This run uses the IHP SG13G2 PDK with a modified .lib file. The gates' delay, capacitance and power values were changed, so the results differ from those of the original IHP SG13G2. The other PDK files (.lef, .gds, wire RC) are unchanged.

**src/rtl/misc_pipe_pkg.sv**
```systemverilog
// Shared widths and control-bit positions for pipeline stage registers.
package misc_pipe_pkg;

    localparam int DEFAULT_DATA_W = 16;
    localparam int DEFAULT_CTRL_W = 2;
    localparam int DEFAULT_RD_W   = 3;

    localparam int CTRL_REGWRITE  = 0;
    localparam int CTRL_REGSTORE  = 1;

endpackage

```
**src/rtl/pipe_slot.sv**
```systemverilog
// One storage entry of a pipeline stage: a valid flag plus a payload register.
module pipe_slot
    import misc_pipe_pkg::*;
#(
    parameter int W = DEFAULT_DATA_W
) (
    input  logic         clk,
    input  logic         Reset,
    input  logic         load,
    input  logic         clear,
    input  logic [W-1:0] d,
    output logic         valid,
    output logic [W-1:0] q
);

    // Clear wins over load so a flush always empties the entry; the payload
    // itself only changes on load.
    always_ff @(posedge clk or posedge Reset) begin
        if (Reset) begin
            valid <= 1'b0;
            q     <= '0;
        end else begin
            if (clear)
                valid <= 1'b0;
            else if (load)
                valid <= 1'b1;
            if (load)
                q <= d;
        end
    end

endmodule

```
**src/rtl/pipe_stage_reg.sv**
```systemverilog
// Two-entry skid-buffered pipeline register with flush and bubble control gating.
// Optional stall counter output enabled by defining PIPE_STAGE_STATS_EN.
module pipe_stage_reg
    import misc_pipe_pkg::*;
#(
    parameter int DATA_W = DEFAULT_DATA_W,
    parameter int CTRL_W = DEFAULT_CTRL_W,
    parameter int RD_W   = DEFAULT_RD_W
) (
    input  logic              CLK,
    input  logic              Reset,
    input  logic              flush,
    input  logic              in_valid,
    output logic              in_ready,
    input  logic [CTRL_W-1:0] in_ctrl,
    input  logic [RD_W-1:0]   in_rd,
    input  logic [DATA_W-1:0] in_pcp2,
    input  logic [DATA_W-1:0] in_alu,
    input  logic [DATA_W-1:0] in_store,
    output logic              out_valid,
    input  logic              out_ready,
    output logic [CTRL_W-1:0] out_ctrl,
    output logic [RD_W-1:0]   out_rd,
    output logic [DATA_W-1:0] out_pcp2,
    output logic [DATA_W-1:0] out_alu,
    output logic [DATA_W-1:0] out_store
`ifdef PIPE_STAGE_STATS_EN
    ,
    output logic [15:0]       stall_cnt
`endif
);

    localparam int PW = CTRL_W + RD_W + 3 * DATA_W;

    logic [PW-1:0]     in_bundle;
    logic [PW-1:0]     main_d;
    logic [PW-1:0]     main_q;
    logic [PW-1:0]     skid_q;
    logic              main_valid;
    logic              skid_valid;
    logic              main_load;
    logic              main_clear;
    logic              skid_load;
    logic              skid_clear;
    logic              in_fire;
    logic              out_fire;
    logic              main_free;
    logic [CTRL_W-1:0] main_ctrl;

    assign in_bundle = {in_ctrl, in_rd, in_pcp2, in_alu, in_store};

    // in_ready comes straight from the skid flag register, so out_ready never
    // reaches it combinationally.
    assign in_ready  = !skid_valid;
    assign out_valid = main_valid;
    assign in_fire   = in_valid && in_ready;
    assign out_fire  = main_valid && out_ready;
    assign main_free = !main_valid || out_fire;

    // Main refills from skid when draining with a backlog, otherwise from the
    // input; skid only catches an input that main cannot take this edge.
    always_comb begin
        main_load  = 1'b0;
        main_clear = 1'b0;
        skid_load  = 1'b0;
        skid_clear = 1'b0;
        main_d     = skid_valid ? skid_q : in_bundle;
        if (flush) begin
            main_clear = 1'b1;
            skid_clear = 1'b1;
        end else begin
            if (out_fire && skid_valid) begin
                main_load  = 1'b1;
                skid_clear = 1'b1;
            end else if (in_fire && main_free) begin
                main_load = 1'b1;
            end else if (out_fire) begin
                main_clear = 1'b1;
            end
            if (in_fire && !main_free)
                skid_load = 1'b1;
        end
    end

    pipe_slot #(.W(PW)) u_main (
        .clk   (CLK),
        .Reset (Reset),
        .load  (main_load),
        .clear (main_clear),
        .d     (main_d),
        .valid (main_valid),
        .q     (main_q)
    );

    pipe_slot #(.W(PW)) u_skid (
        .clk   (CLK),
        .Reset (Reset),
        .load  (skid_load),
        .clear (skid_clear),
        .d     (in_bundle),
        .valid (skid_valid),
        .q     (skid_q)
    );

    assign {main_ctrl, out_rd, out_pcp2, out_alu, out_store} = main_q;

    // Bubbles must never carry RegWrite/RegStore downstream.
    assign out_ctrl = main_valid ? main_ctrl : '0;

`ifdef PIPE_STAGE_STATS_EN
    // Saturating count of cycles where a valid output was held back.
    always_ff @(posedge CLK or posedge Reset) begin
        if (Reset)
            stall_cnt <= '0;
        else if (main_valid && !out_ready && stall_cnt != 16'hFFFF)
            stall_cnt <= stall_cnt + 16'd1;
    end
`endif

endmodule

```
**config.mk**
```make
export PLATFORM = ihp-sg13g2
export DESIGN_NAME = pipe_stage_reg
export DESIGN_NICKNAME = d
export VERILOG_FILES = /design/src/rtl/misc_pipe_pkg.sv /design/src/rtl/pipe_slot.sv /design/src/rtl/pipe_stage_reg.sv
export SDC_FILE = /design/constraint.sdc
export NUM_CORES = 1
export LEC_CHECK = 0
export BUFFER_PORTS_ARGS = -buffer_cell sg13g2_buf_2
export CORE_MARGIN = 18
export CORE_UTILIZATION = 45
export CTS_BUF_LIST = sg13g2_buf_2 sg13g2_buf_4 sg13g2_buf_8
export CTS_CLUSTER_DIAMETER = 120
export DETAILED_ROUTE_END_ITERATION = 8
export GPL_TIMING_DRIVEN = 0
export LIB_FILES = /design/modified/sg13g2_stdcell_typ_1p20V_25C.lib
export PLACE_DENSITY_LB_ADDON = 0.2
export SYNTH_ARGS = -nofsm -noshare
export SYNTH_HDL_FRONTEND = slang
export SYNTH_SLANG_ARGS = --single-unit
```
**constraint.sdc**
```tcl
create_clock -name CLK -period 3.4 [get_ports CLK]
set_input_delay 0.68 -clock CLK [delete_from_list [all_inputs] [get_ports CLK]]
set_output_delay 0.68 -clock CLK [all_outputs]
set_load 0.005 [all_outputs]
```
**ihp-sg13g2_excerpts/config.mk**
```make
# Some lines of ihp-sg13g2/config.mk
# The design's config.mk overrides what is set with ?=.
export DONT_USE_CELLS += \
sg13g2_lgcp_1 \
sg13g2_sighold \
sg13g2_slgcp_1 \
sg13g2_dfrbp_2
export IO_PLACER_V ?= Metal2
export IO_PLACER_H ?= Metal3
export CORE_MARGIN ?= 17.5
export PLACE_DENSITY ?= 0.65
export MIN_ROUTING_LAYER    ?= Metal2
export MAX_ROUTING_LAYER    ?= Metal5
```
**ihp-sg13g2_excerpts/tech.lef**
```lef
# Some lines of ihp-sg13g2/lef/sg13g2_tech.lef
LAYER Metal2
  TYPE ROUTING ;
  DIRECTION VERTICAL ;
  PITCH 0.48 ;
  WIDTH 0.20 ;
END Metal2
LAYER Metal3
  TYPE ROUTING ;
  DIRECTION HORIZONTAL ;
  PITCH 0.42 ;
  WIDTH 0.20 ;
END Metal3
LAYER Metal4
  TYPE ROUTING ;
  DIRECTION VERTICAL ;
  PITCH 0.48 ;
  WIDTH 0.20 ;
END Metal4
LAYER Metal5
  TYPE ROUTING ;
  DIRECTION HORIZONTAL ;
  PITCH 0.42 ;
  WIDTH 0.20 ;
END Metal5
# Some lines of ihp-sg13g2/lef/sg13g2_stdcell.lef
SITE CoreSite
  CLASS CORE ;
  SIZE 0.48 BY 3.78 ;
END CoreSite
```
**ihp-sg13g2_excerpts/setRC.tcl**
```tcl
# Some lines of ihp-sg13g2/setRC.tcl
# kohm/um and pF/um, for estimates until the routed wires are extracted.
set_layer_rc -layer Metal2 -resistance 2.53519E-03 -capacitance 1.69121E-04
set_layer_rc -layer Metal3 -resistance 1.54329E-03 -capacitance 1.82832E-04
set_layer_rc -layer Metal4 -resistance 6.31424E-04 -capacitance 1.66454E-04
set_layer_rc -layer Metal5 -resistance 6.84051E-04 -capacitance 8.57431E-05
set_wire_rc -signal -resistance 2.07259E-03 -capacitance 1.73072E-04
set_wire_rc -clock -resistance 2.48603E-03 -capacitance 1.44812E-04
```
**ihp-sg13g2_excerpts/modified/cells.lib**
```liberty
/* modified .lib: these are not the original PDK's values */
/* Excerpt of the modified library that the flow read. It holds, for a selection of cell families,
   the type with the most instances after synthesis of the first run. It also covers part of the
   worst setup path after layout of the first run. Some of that path's arcs have their delay table,
   with only the index points near the path's slews and loads. Further tables are examples, with
   their first few index points only. Everything else is left out. */
/* /design/modified/sg13g2_stdcell_typ_1p20V_25C.lib (modified) */
library (sg13g2_stdcell_typ_1p20V_25C) {
  delay_model : table_lookup;
  capacitive_load_unit (1,pf);
  leakage_power_unit : "1pW";
  time_unit : "1ns";
  voltage_unit : "1V";
  input_threshold_pct_fall : 50;
  input_threshold_pct_rise : 50;
  nom_voltage : 1.2;
  output_threshold_pct_fall : 50;
  output_threshold_pct_rise : 50;
  slew_lower_threshold_pct_fall : 20;
  slew_lower_threshold_pct_rise : 20;
  slew_upper_threshold_pct_fall : 80;
  slew_upper_threshold_pct_rise : 80;
  power_lut_template (POWER_7x7ds1) {
    variable_1 : input_transition_time;
    variable_2 : total_output_net_capacitance;
  }
  lu_table_template (TIMING_DELAY_7x7ds1) {
    variable_1 : input_net_transition;
    variable_2 : total_output_net_capacitance;
  }
  power_lut_template (passive_POWER_7x1ds1) {
    variable_1 : input_transition_time;
  }
  cell (sg13g2_a221oi_1) {
    area : 14.5152;
    cell_leakage_power : 186.27;
    pin (Y) {
      direction : "output";
      function : "!((A1*A2)+(B1*B2)+C1)";
      timing () {
        related_pin : "A1";
        timing_sense : negative_unate;
        timing_type : combinational;
        cell_rise (TIMING_DELAY_7x7ds1) {
          index_1 ("0.0186, 0.0966");
          index_2 ("0.001, 0.0234, 0.039");
          values ( \
            "0.0864999, 0.248954, 0.360386", \
            "0.109461, 0.273618, 0.385328" \
          );
        }
      }
    }
    pin (A1) {
      direction : "input";
      capacitance : 0.00376752;
    }
    pin (A2) {
      direction : "input";
      capacitance : 0.00381314;
    }
    pin (B1) {
      direction : "input";
      capacitance : 0.00371415;
    }
    pin (B2) {
      direction : "input";
      capacitance : 0.00383615;
    }
    pin (C1) {
      direction : "input";
      capacitance : 0.00362699;
    }
  }
  cell (sg13g2_and2_1) {
    area : 9.072;
    cell_leakage_power : 174.765;
    pin (X) {
      direction : "output";
      function : "(A*B)";
      timing () {
        related_pin : "A";
        timing_sense : positive_unate;
        timing_type : combinational;
        cell_rise (TIMING_DELAY_7x7ds1) {
          index_1 ("0.0186, 0.0966, 0.174");
          index_2 ("0.001, 0.0234, 0.039");
          values ( \
            "0.0609937, 0.124275, 0.164482", \
            "0.0906082, 0.154785, 0.194922", \
            "0.110042, 0.174979, 0.215324" \
          );
        }
      }
    }
    pin (A) {
      direction : "input";
      capacitance : 0.00305107;
    }
    pin (B) {
      direction : "input";
      capacitance : 0.00304334;
    }
  }
  cell (sg13g2_buf_1) {
    area : 7.2576;
    cell_leakage_power : 109.214;
    pin (X) {
      direction : "output";
      function : "A";
      timing () {
        related_pin : "A";
        timing_sense : positive_unate;
        timing_type : combinational;
        cell_rise (TIMING_DELAY_7x7ds1) {
          index_1 ("0.0186, 0.0966, 0.174");
          index_2 ("0.0648, 0.108");
          values ( \
            "0.240052, 0.365008", \
            "0.275278, 0.400425", \
            "0.29773, 0.42271" \
          );
        }
      }
      internal_power () {
        related_pin : "A";
        rise_power (POWER_7x7ds1) {
          index_1 ("0.0186, 0.0966");
          index_2 ("0.001, 0.0234, 0.039");
          values ( \
            "0.00731446, 0.00783926, 0.00782578", \
            "0.0069671, 0.00739726, 0.00749556" \
          );
        }
      }
    }
    pin (A) {
      direction : "input";
      capacitance : 0.00264817;
    }
  }
  cell (sg13g2_buf_16) {
    area : 45.36;
    pin (X) {
      direction : "output";
      function : "A";
      timing () {
        related_pin : "A";
        timing_sense : positive_unate;
        timing_type : combinational;
        cell_rise (TIMING_DELAY_7x7ds1) {
          index_1 ("0.0186, 0.0966");
          index_2 ("0.001, 0.3744, 0.624");
          values ( \
            "0.0582084, 0.13514, 0.180963", \
            "0.0973544, 0.175527, 0.221254" \
          );
        }
      }
    }
    pin (A) {
      direction : "input";
      capacitance : 0.0199484;
    }
  }
  cell (sg13g2_buf_2) {
    area : 9.072;
    pin (X) {
      direction : "output";
      function : "A";
      timing () {
        related_pin : "A";
        timing_sense : positive_unate;
        timing_type : combinational;
        cell_fall (TIMING_DELAY_7x7ds1) {
          index_1 ("0.0186, 0.0966, 0.174");
          index_2 ("0.001, 0.0468");
          values ( \
            "0.0634896, 0.127471", \
            "0.101222, 0.166555", \
            "0.126029, 0.193343" \
          );
        }
      }
    }
    pin (A) {
      direction : "input";
      capacitance : 0.00306453;
    }
  }
  cell (sg13g2_dfrbpq_1) {
    area : 48.9888;
    cell_leakage_power : 750.459;
    pin (Q) {
      direction : "output";
      function : "IQ";
      timing () {
        related_pin : "CLK";
        timing_sense : non_unate;
        timing_type : rising_edge;
        cell_rise (TIMING_DELAY_7x7ds1) {
          index_1 ("0.0186, 0.0966");
          index_2 ("0.001, 0.0234, 0.039");
          values ( \
            "0.117234, 0.166167, 0.198654", \
            "0.145412, 0.194776, 0.227351" \
          );
        }
      }
    }
    pin (CLK) {
      direction : "input";
      capacitance : 0.00282507;
      internal_power () {
        rise_power (passive_POWER_7x1ds1) {
          index_1 ("0.0186, 0.0966");
          values ( \
            "0.0193319, 0.0186559" \
          );
        }
      }
    }
    pin (D) {
      direction : "input";
      capacitance : 0.00144801;
    }
    pin (RESET_B) {
      direction : "input";
      capacitance : 0.00518839;
    }
    ff (IQ,IQN) {
      clear : "RESET_B'";
      clocked_on : "CLK";
      next_state : "D";
    }
  }
  cell (sg13g2_inv_1) {
    area : 5.4432;
    cell_leakage_power : 60.4831;
    pin (Y) {
      direction : "output";
      function : "!(A)";
    }
    pin (A) {
      direction : "input";
      capacitance : 0.00266673;
    }
  }
  cell (sg13g2_inv_8) {
    area : 18.144;
    pin (Y) {
      direction : "output";
      function : "!(A)";
      timing () {
        related_pin : "A";
        timing_sense : negative_unate;
        timing_type : combinational;
        cell_fall (TIMING_DELAY_7x7ds1) {
          index_1 ("0.174, 0.3294");
          index_2 ("0.001, 0.1872");
          values ( \
            "0.0356221, 0.139685", \
            "0.0443638, 0.186403" \
          );
        }
      }
    }
    pin (A) {
      direction : "input";
      capacitance : 0.0208792;
    }
  }
  cell (sg13g2_mux2_1) {
    area : 18.144;
    cell_leakage_power : 266.046;
    pin (X) {
      direction : "output";
      function : "(!S*A0)+(S*A1)";
      timing () {
        related_pin : "A0";
        timing_sense : positive_unate;
        timing_type : combinational;
        cell_rise (TIMING_DELAY_7x7ds1) {
          index_1 ("0.0186, 0.0966");
          index_2 ("0.001, 0.0234, 0.039");
          values ( \
            "0.0583219, 0.110455, 0.143224", \
            "0.0845385, 0.136917, 0.169757" \
          );
        }
      }
      internal_power () {
        related_pin : "S";
        rise_power (POWER_7x7ds1) {
          index_1 ("0.0186, 0.0966, 0.174");
          index_2 ("0.001, 0.0234");
          values ( \
            "0.0110737, 0.011538", \
            "0.0109622, 0.011403", \
            "0.0109242, 0.0112786" \
          );
        }
      }
    }
    pin (A0) {
      direction : "input";
      capacitance : 0.0035313;
    }
    pin (A1) {
      direction : "input";
      capacitance : 0.00366345;
    }
    pin (S) {
      direction : "input";
      capacitance : 0.00641389;
    }
  }
  cell (sg13g2_nand2_1) {
    area : 7.2576;
    cell_leakage_power : 154.367;
    pin (Y) {
      direction : "output";
      function : "!(A*B)";
      timing () {
        related_pin : "A";
        timing_sense : negative_unate;
        timing_type : combinational;
        cell_rise (TIMING_DELAY_7x7ds1) {
          index_1 ("0.0186, 0.0966, 0.174");
          index_2 ("0.001, 0.0234");
          values ( \
            "0.016357, 0.0625394", \
            "0.031468, 0.0932494", \
            "0.0390091, 0.117582" \
          );
        }
      }
    }
    pin (A) {
      direction : "input";
      capacitance : 0.00300137;
    }
    pin (B) {
      direction : "input";
      capacitance : 0.00309724;
    }
  }
  cell (sg13g2_nor2_1) {
    area : 7.2576;
    cell_leakage_power : 86.2404;
    pin (Y) {
      direction : "output";
      function : "!(A+B)";
      timing () {
        related_pin : "A";
        timing_sense : negative_unate;
        timing_type : combinational;
        cell_rise (TIMING_DELAY_7x7ds1) {
          index_1 ("0.0186, 0.0966, 0.174");
          index_2 ("0.001, 0.0234");
          values ( \
            "0.0289441, 0.119313", \
            "0.0452713, 0.140788", \
            "0.0541429, 0.159525" \
          );
        }
      }
    }
    pin (A) {
      direction : "input";
      capacitance : 0.00276702;
    }
    pin (B) {
      direction : "input";
      capacitance : 0.00265634;
    }
  }
  cell (sg13g2_or2_1) {
    area : 9.072;
    cell_leakage_power : 240.131;
    pin (X) {
      direction : "output";
      function : "(A+B)";
      timing () {
        related_pin : "A";
        timing_sense : positive_unate;
        timing_type : combinational;
        cell_rise (TIMING_DELAY_7x7ds1) {
          index_1 ("0.0186, 0.0966");
          index_2 ("0.001, 0.0234");
          values ( \
            "0.0529847, 0.115001", \
            "0.0879186, 0.150426" \
          );
        }
      }
    }
    pin (A) {
      direction : "input";
      capacitance : 0.00239469;
    }
    pin (B) {
      direction : "input";
      capacitance : 0.00222821;
    }
  }
}
```
The following results are with the modified .lib, not the original.
Use of the excerpt's cells after synthesis of the first run
Cells by type
  mux2_1: count 159, area of all instances 2884.9 µm²
  dfrbpq_1: count 108, area of all instances 5290.8 µm²
  buf_1: count 56, area of all instances 406.4 µm²
  buf_16: count 6, area of all instances 272.2 µm²
  a221oi_1: count 2, area of all instances 29.0 µm²
  and2_1: count 2, area of all instances 18.1 µm²
  nand2_1: count 2, area of all instances 14.5 µm²
  nor2_1: count 2, area of all instances 14.5 µm²
  inv_1: count 2, area of all instances 10.9 µm²
  inv_8: count 1, area of all instances 18.1 µm²
  buf_2: count 1, area of all instances 9.1 µm²
  or2_1: count 1, area of all instances 9.1 µm²
  other types (5): count 9, area of all instances 127.0 µm²
  all cells: count 351, area of all instances 9104.6 µm²

Cell delays on the worst setup path of the routed design of the first run
With extracted wires. A load is pins plus wire; the timer also models wire resistance, so a delay can differ from the table's value at that load.
Launch
  path kind: flip-flop to output port
  clock arrival at the launching flip-flop: 0.2502 ns
Arc by arc
  dfrbpq_1: arc CLK to Q, edges rise to rise, input wire delay 0.0000 ns, input transition 0.0339 ns, fanout 2, load 0.0259 pF, arc delay 0.1769 ns, arrival at the output 0.4271 ns
  buf_16: arc A to X, edges rise to rise, input wire delay 0.0002 ns, input transition 0.0833 ns, fanout 3, load 0.0209 pF, arc delay 0.0948 ns, arrival at the output 0.5222 ns
  buf_1: arc A to X, edges rise to rise, input wire delay 0.0002 ns, input transition 0.0231 ns, fanout 8, load 0.0706 pF, arc delay 0.2584 ns, arrival at the output 0.7808 ns
  inv_8: arc A to Y, edges rise to fall, input wire delay 0.0008 ns, input transition 0.3025 ns, fanout 5, load 0.0233 pF, arc delay 0.0590 ns, arrival at the output 0.8406 ns
  buf_2: arc A to X, edges fall to fall, input wire delay 0.0001 ns, input transition 0.0468 ns, fanout 1, load 0.0117 pF, arc delay 0.0921 ns, arrival at the output 0.9328 ns
At the end point
  arrival: 0.9330 ns
  data required time: 2.7200 ns
  slack: 1.7870 ns

The following results are with the modified .lib, not the original.
==> impl_metrics.json, run 1 <==
{
  "slowest_delay_ns": 0.26,
  "rsz0062_at_grt": "no",
  "drtAntennaViolNets": 0,
  "cts_max_level": 4,
  "place_inst": 499,
  "min_path_type": "flop to flop",
  "die_h_um": 178,
  "start_util": 0.460,
  "drcViolationCount": 0,
  "cts_buffers": 17,
  "clk_pin_slew_ns": 0.03,
  "cp-start-kind": "flop",
  "fin_area_um2": 10800,
  "fin_skew_ns": 0.00627,
  "synth_area_leaders": "dfrbpq_1 (58%), mux2_1 (32%), buf_1 (4.5%), buf_16 (3.0%), buf_4 (0.80%)",
  "switchingPower_mw": 0.622,
  "vias": 2974,
  "multiInputGateArea_um2": 3000,
  "violations": "max-fanout violations",
  "antenna_found_initial": 0,
  "cp_top_family": "buffers and inverters",
  "final_common_cell": "mux2_1",
  "clockPowerShare": 0.152,
  "fin_setup_tns_ns": 0,
  "seqPwrFrac": 0.726,
  "gp_congestion": 0.492,
  "end_kind": "output pin",
  "final_cell_mix": "mux2_1 (159), buf_2 (117), dfrbpq_1 (108)",
  "coreArea_um2": 19800,
  "cts_root_buf": "buf_8",
  "outcome": "complete, but fails checks",
  "grt_max_degree": 17,
  "synthesis.instances": 351,
  "worst_pin_slew_ns": 0.323,
  "cts_tree": "done",
  "die_w_um": 178,
  "arrival_ns": 0.93,
  "share_comb_of_total_power": 0.122,
  "wl_metal3_mm": 7.30,
  "wl_mm": 15.6,
  "numPortBuffers": 112,
  "insertion_delay_ns": 0.26,
  "grt-ovfl-total": 0,
  "yosys.area.top_type": "dfrbpq_1",
  "drt_pre_antenna_iters": 4,
  "synth_area_um2": 9100,
  "fillers": 1020,
  "postCtsSetupRepairBufs": 0,
  "ys_seq_elements": 108,
  "rows": 37,
  "cts_max_path_buffers": 2,
  "dieArea_um2": 31800,
  "place_area_um2": 10400,
  "drive_above_1_share": 0.283,
  "drv_fanout": 1,
  "nNetsFinal": 576,
  "wl_per_cell_um": 30.0,
  "wl_metal4_um": 37,
  "regArea_um2": 5290,
  "powerDensity_nw_per_um2": 493,
  "antenna_cells": 0,
  "timing.final.crit_share": 0.474,
  "instances_no_fill": 520,
  "critical_path_class": "flop to output pin",
  "crit_required_ns": 2.72,
  "syn_nets": 409,
  "clock_sinks": 108,
  "grt_usage": 0.0680,
  "p_leak_nw": 688,
  "avgSynthCellArea_um2": 25.9,
  "grt_pass1_wl_mm": 24.3,
  "wl_metal2_mm": 8.27,
  "yosysUniqueCellTypes": 17,
  "cts_hold_buffers": 0,
  "ios": 113,
  "drt_iter0_markers": 111,
  "finalSetupViolCount": 0,
  "cp_slowest_cell": "buf_1",
  "worst_slew_margin_rel": 0.871,
  "drv_slew": 0,
  "p_int_mw": 4.71,
  "routed.top_layer": "Metal4",
  "via_per_inst": 5.72,
  "path_buf_inv": 4,
  "path_cells": "buf_16 -> buf_1 -> inv_8 -> buf_2",
  "hold_violations": 0,
  "max_freq_ghz": 0.620,
  "ys_seq_area_frac": 0.581,
  "dpl.hpwl_mm": 12.1,
  "ctsResizeCount": 0,
  "synth_top_area_frac": 0.581,
  "nWellTaps": 0,
  "cap_violations": 0,
  "grt_pass1_vias": 3520,
  "ys.warnings.count": 1,
  "switching_share": 0.117,
  "fin_crit_ns": 1.61,
  "worstPathMaxFanout": 8,
  "area_growth_pct": 18.8,
  "ir_worst_vdd_mv": 3.64
}
==> Yosys cell counts <==
| master | n |
|---|---|
| and2_1 | 2 |
| buf_4 | 5 |
| dfrbpq_1 | 108 |
| a22oi_1 | 1 |
| buf_2 | 1 |
| or2_1 | 1 |
| mux2_1 | 159 |
| buf_8 | 1 |
| inv_8 | 1 |
| buf_1 | 56 |
| a221oi_1 | 2 |
| nand2_1 | 2 |
| nand4_1 | 1 |
| buf_16 | 6 |
| nor2_1 | 2 |
| nand2b_1 | 1 |
| inv_1 | 2 |
==> power by group through the flow <==
| stage | clock [mW] | sequential, mW | combinational (mW) |
|---|---|---|---|
| 3_5_place_dp | 0 | 3.91 | 0.662 |
| 4_1_cts | 0.825 | 3.88 | 0.665 |
| 2_1_floorplan | 0 | 3.89 | 0.427 |
| 5_1_grt | 0.867 | 3.90 | 0.707 |
| 6_report | 0.809 | 3.88 | 0.651 |
| 3_3_place_gp | 0 | 3.92 | 0.637 |
==> registers in the layout (all words and copies together) (netlist names) <==
name,cells
u_skid.valid,1
u_skid.q,53
u_main.valid,1
u_main.q,53
==> through the flow <==
stage,hold WS (ns),utilization,setup WS (ns),power (mW)
finish,0.236,0.546,1.79,5.34
global placement,0.229,0.511,0.187,4.56
floorplan,0.222,-,0.898,4.31
detailed placement,0.230,0.524,1.53,4.57
CTS,0.238,0.546,1.74,5.37
global route,0.243,0.546,1.69,5.48
==> per-layer routing <==
layer,up-vias,GRT usage
Metal3,8,0.114
Metal4,0,0
Metal5,-,0
Metal1,1600,-
Metal2,1366,0.163
==> cell type report <==
| type | instances | area share |
|---|---|---|
| multi-input cells | 171 | 0.277 |
| inverters | 3 | 0.00268 |
| flip-flops and latches | 108 | 0.489 |
| repair buffers | 148 | 0.118 |
| plain buffers | 69 | 0.0724 |
| clock buffers | 21 | 0.0404 |
==> cell families (layout without fill, tap and decap cells) <==
| family | after synthesis | in the layout | synth area share |
|---|---|---|---|
| AOI/OAI and AO/OA | 3 | 3 | 0.00438 |
| buffers and inverters | 72 | 241 | 0.0893 |
| DFF | 108 | 108 | 0.581 |
| muxes | 159 | 159 | 0.317 |
| and+or+nand+nor | 9 | 9 | 0.00837 |
==> worst register-to-register path, stage by stage (launching register included) <==
cell and delay (ns):
dfrbpq_1 0.18, buf_16 0.10, buf_1 0.26, inv_8 0.06
a221oi_1 0.17, buf_8 0.18, buf_16 0.10, buf_1 0.26
mux2_1 0.17
==> path summary, 6_finish.rpt <==
check	slack, ns	cells after the start	end	from
worst min-delay path	0.24	1	u_main.q[20]$_DFFE_PP0P_	u_main.q[20]$_DFFE_PP0P_
worst min register to register	0.24	1	u_main.q[20]$_DFFE_PP0P_	u_main.q[20]$_DFFE_PP0P_
worst max-delay path	1.79	4	in_ready	u_skid.valid$_DFFE_PP0P_
min in group asynchronous	0.91	4	u_skid.q[48]$_DFFE_PP0P_	Reset
max in group asynchronous	1.82	6	u_main.q[35]$_DFFE_PP0P_	Reset
worst max register to register	1.84	8	u_main.q[26]$_DFFE_PP0P_	u_skid.valid$_DFFE_PP0P_
No activity file was read; power rests on OpenSTA's default activity.
==> run 2: changes to the inputs <==
clock period = 1.4 ns   (was 3.4 ns; I/O delays follow)
The following results are with the modified .lib, not the original.
==> impl_metrics.json, run 2 (synthesis gave the netlist of run 1 again) <==
{
  "crit_required_ns": 1.57,
  "nNetsFinal": 575,
  "grt_pass1_vias": 3429,
  "max_freq_ghz": 0.768,
  "place_inst": 498,
  "cts_tree": "done",
  "clk_pin_slew_ns": 0.03,
  "critical_path_class": "flop to flop",
  "insertion_delay_ns": 0.26,
  "cts_root_buf": "buf_8",
  "hold_violations": 0,
  "worst_slew_margin_rel": 0.872,
  "fin_ws_ns": 0.0983,
  "instances_no_fill": 519,
  "ios": 113,
  "rsz0062_at_grt": "no",
  "drive_above_1_share": 0.306,
  "worstPathMaxFanout": 8,
  "fin_skew_ns": 0.00369,
  "cp-start-kind": "flop",
  "pre_cts_slack_ns": -0.195,
  "grt_usage": 0.0675,
  "dpl.hpwl_mm": 11.9,
  "drt_pre_antenna_iters": 4,
  "p_leak_nw": 683,
  "grt_max_degree": 17,
  "powerDensity_nw_per_um2": 1190,
  "violations": "max-fanout violations",
  "antenna_cells": 0,
  "drv_slew": 0,
  "finalSetupViolCount": 0,
  "antenna_found_initial": 0,
  "final_common_cell": "mux2_1",
  "cts_buffers": 17,
  "gp_congestion": 0.516,
  "ctsResizeCount": 11,
  "final_cell_mix": "mux2_1 (159), buf_2 (127), dfrbpq_1 (108)",
  "cts_max_level": 4,
  "cap_violations": 0,
  "timing.final.crit_share": 0.930,
  "coreArea_um2": 19800,
  "worst_pin_slew_ns": 0.321,
  "ir_worst_vdd_mv": 7.88,
  "drcViolationCount": 0,
  "start_util": 0.460,
  "min_path_type": "input pin to flop",
  "clock_sinks": 108,
  "grt-ovfl-total": 0,
  "numPortBuffers": 112,
  "nWellTaps": 0,
  "power.total_mw": 12.9,
  "reg.largest.list": "u_main.q (53), u_skid.q (53)",
  "fillers": 1030,
  "drv_fanout": 1,
  "wl_mm": 15.6,
  "via_per_inst": 5.72,
  "dieArea_um2": 31800,
  "die_h_um": 178,
  "drtAntennaViolNets": 0,
  "cts_hold_buffers": 0,
  "end_kind": "flop",
  "fin_crit_ns": 1.30,
  "outcome": "complete, but fails checks",
  "vias": 2967,
  "area_growth_pct": 19.1,
  "arrival_ns": 1.47,
  "grt_pass1_wl_mm": 23.8,
  "die_w_um": 178,
  "postCtsSetupRepairBufs": 0,
  "finalCoreUtilization": 0.547,
  "wl_per_cell_um": 30.0,
  "cts_max_path_buffers": 2,
  "drt_iter0_markers": 74,
  "rows": 37
}
[run 2: cell types whose count changed in the layout (fill, tap and decap cells not counted)]
cell   previous run  this run
buf_1            92        80
buf_2           117       127
buf_4             5         6
inv_1             2         1
inv_2             0         1
[run 2: critical path, stage by stage (launching register included)]
cell,delay [ns]
dfrbpq_1,0.18
buf_16,0.09
buf_4,0.14
inv_8,0.04
a221oi_1,0.16
buf_8,0.18
buf_16,0.10
buf_2,0.17
mux2_1,0.16
[run 2: per-stage QoR]
step	instance area (µm²)	hold slack, ns	TNS [ns]
finish	10800	0.150	0
global route	10800	0.122	0
CTS	10800	0.133	0
detailed placement	10400	0.230	-13.67
global placement	10100	0.229	-30.19
floorplan	9110	0.222	0
[run 2: report_power, final]
part	total [mW]	internal [mW]	switching, mW
registers	9.42	9.13	0.289
clock network	1.96	1.20	0.752
logic	1.58	1.12	0.455
total	12.9	11.4	1.50
[run 2: cell type report]
type	instances	area, µm²	area share
inverter	3	30.8	0.00285
sequential	108	5290	0.488
multi-input combinational	171	3000	0.277
timing repair buffer	147	1300	0.120
buffer	69	784	0.0723
clock buffer	21	437	0.0403
[run 2: path summary, 6_finish.rpt]
check                                               from                  endpoint  slack [ns]  cells past startpoint
worst min-delay path                               flush  u_main.valid$_DFFE_PP0P_        0.15                      2
worst max-delay path            u_skid.valid$_DFFE_PP0P_   u_main.q[7]$_DFFE_PP0P_         0.1                      8
worst max register to register  u_skid.valid$_DFFE_PP0P_   u_main.q[7]$_DFFE_PP0P_         0.1                      8
worst min register to register  u_main.q[21]$_DFFE_PP0P_  u_main.q[21]$_DFFE_PP0P_        0.24                      1
min in group asynchronous                          Reset  u_skid.q[48]$_DFFE_PP0P_        0.50                      4
max in group asynchronous                          Reset  u_main.q[45]$_DFFE_PP0P_        0.33                      6
[run 2: layer usage]
layer   GRT usage  wire length (µm)  up-vias
Metal4          0               150        0
Metal2      0.166              8290     1348
Metal5          0                 0        -
Metal3      0.110              7140       15
Metal1          -                 -     1604
==> run 3: changes to the inputs <==
SETUP_SLACK_MARGIN = 0.15   (was default)
The following results are with the modified .lib, not the original.
==> impl_metrics.json, run 3 (synthesis gave the netlist of run 1 again) <==
{
  "end_kind": "flop",
  "power.total_mw": 13.0,
  "cts_max_path_buffers": 2,
  "die_w_um": 178,
  "grt_max_degree": 17,
  "coreArea_um2": 19800,
  "drtAntennaViolNets": 0,
  "dieArea_um2": 31800,
  "clock_sinks": 108,
  "ff2ff_setup_slack_ns": 0.22,
  "ir_worst_vdd_mv": 13.6,
  "critical_path_class": "flop to flop",
  "drive_above_1_share": 0.310,
  "drt_iter0_markers": 65,
  "cp-start-kind": "flop",
  "fin_crit_ns": 1.18,
  "drv_fanout": 1,
  "fin_setup_tns_ns": 0,
  "violations": "max-fanout violations",
  "worst_slew_margin_rel": 0.870,
  "grt_pass1_vias": 3478,
  "via_per_inst": 5.73,
  "vias": 2972,
  "wl_metal3_mm": 7.26,
  "final_common_cell": "mux2_1",
  "cp_top_family": "buffers and inverters",
  "place_inst": 497,
  "fillers": 1034,
  "ios": 113,
  "max_freq_ghz": 0.848,
  "regArea_um2": 5290,
  "gp_congestion": 0.514,
  "reg2reg_depth": 8,
  "drt_pre_antenna_iters": 4,
  "nNetsFinal": 575,
  "cp_slowest_cell": "dfrbpq_1",
  "wl_mm": 15.6,
  "hold_violations": 0,
  "worst_pin_slew_ns": 0.327,
  "cap_violations": 0,
  "crit_required_ns": 1.57,
  "cts_root_buf": "buf_8",
  "antenna_found_initial": 0,
  "instances_no_fill": 519,
  "nWellTaps": 0,
  "wl_per_cell_um": 30.1,
  "whs_ns": 0.152,
  "antenna_cells": 0,
  "rr_endpoint": "u_main.q[42]$_DFFE_PP0P_",
  "rsz0062_at_grt": "no",
  "final_cell_mix": "mux2_1 (159), buf_2 (119), dfrbpq_1 (108)",
  "finalSetupViolCount": 0,
  "finalCoreUtilization": 0.553,
  "multiInputGateArea_um2": 3000,
  "drcViolationCount": 0,
  "die_h_um": 178,
  "reg.largest.list": "u_main.q (53), u_skid.q (53)",
  "grt_pass1_wl_mm": 24.0,
  "numPortBuffers": 112,
  "cts_tree": "done",
  "whs_endpoint": "u_main.valid$_DFFE_PP0P_",
  "start_util": 0.460,
  "min_path_type": "input pin to flop",
  "fin_skew_ns": 0.00414,
  "clk_pin_slew_ns": 0.04,
  "p_leak_nw": 678,
  "outcome": "complete, but fails checks",
  "cts_max_level": 4,
  "cts_buffers": 17,
  "worstPathMaxFanout": 8,
  "grt_usage": 0.0680,
  "insertion_delay_ns": 0.25,
  "slowest_delay_ns": 0.18,
  "dpl.hpwl_mm": 11.9,
  "hold-path-cell-count": 2,
  "wl_metal4_um": 86,
  "holdCritStartpoint": "flush",
  "grt-ovfl-total": 0,
  "path_buf_inv": 6,
  "drv_slew": 0,
  "path_cells": "buf_16 -> buf_8 -> inv_8 -> a221oi_1 -> buf_8 -> buf_16 -> buf_4 -> mux2_1",
  "r2r_start": "u_skid.valid$_DFFE_PP0P_",
  "wl_metal2_mm": 8.27,
  "rows": 37,
  "timing.final.crit_share": 0.842,
  "area_growth_pct": 20.2,
  "powerDensity_nw_per_um2": 1190,
  "cp-startpoint": "u_skid.valid$_DFFE_PP0P_",
  "arrival_ns": 1.35
}
-- run 3: worst max path at each step --
stage,endpoint,cells after the start
global placement,u_main.q[17]$_DFFE_PP0P_,2
global route,u_main.q[42]$_DFFE_PP0P_,8
finish,u_main.q[42]$_DFFE_PP0P_,8
CTS,u_skid.q[1]$_DFFE_PP0P_,8
detailed placement,u_main.q[46]$_DFFE_PP0P_,8
floorplan,u_main.q[0]$_DFFE_PP0P_,5
-- run 3: worst register-to-register path, delay by kind of cell, from the launching register on --
kind | cells | stage delay [ns]
flops | 1 | 0.18
compound gates | 1 | 0.16
mux | 1 | 0.13
buf+inv | 6 | 0.63
-- run 3: stage by stage --
stage          setup WS (ns)  area, µm²
6_report               0.221      10900
5_1_grt                0.154      10900
4_1_cts                0.176      10900
3_5_place_dp          -0.219      10400
3_3_place_gp           0.257      10100
2_1_floorplan          0.471       9110
-- run 3: area by class of cell --
class	instances	area share
Sequential cell	108	0.483
Clock buffer	21	0.0399
Multi-Input combinational cell	171	0.274
Timing Repair Buffer	147	0.128
Inverter	3	0.00315
Buffer	69	0.0716
-- run 3: report_power, final --
part / internal [mW] / switching [mW]
logic: 1.14 / 0.461
registers: 9.12 / 0.287
clock network: 1.20 / 0.772
total: 11.5 / 1.52
-- run 3: layer usage --
metal,GRT usage,share of wire
Metal2,0.165,0.53
Metal3,0.113,0.46
Metal4,0,0.0055
Metal5,0,0
-- run 3: what timing repair did --
| action | CTS | global route |
|---|---|---|
| hold buffers | 0 | 0 |
| setup buffers | 1 | 0 |
| gates cloned | 0 | 0 |
| setup endpoints to repair | 100 | 78 |
| pin swaps | 1 | 1 |
| resized for setup | 19 | 10 |
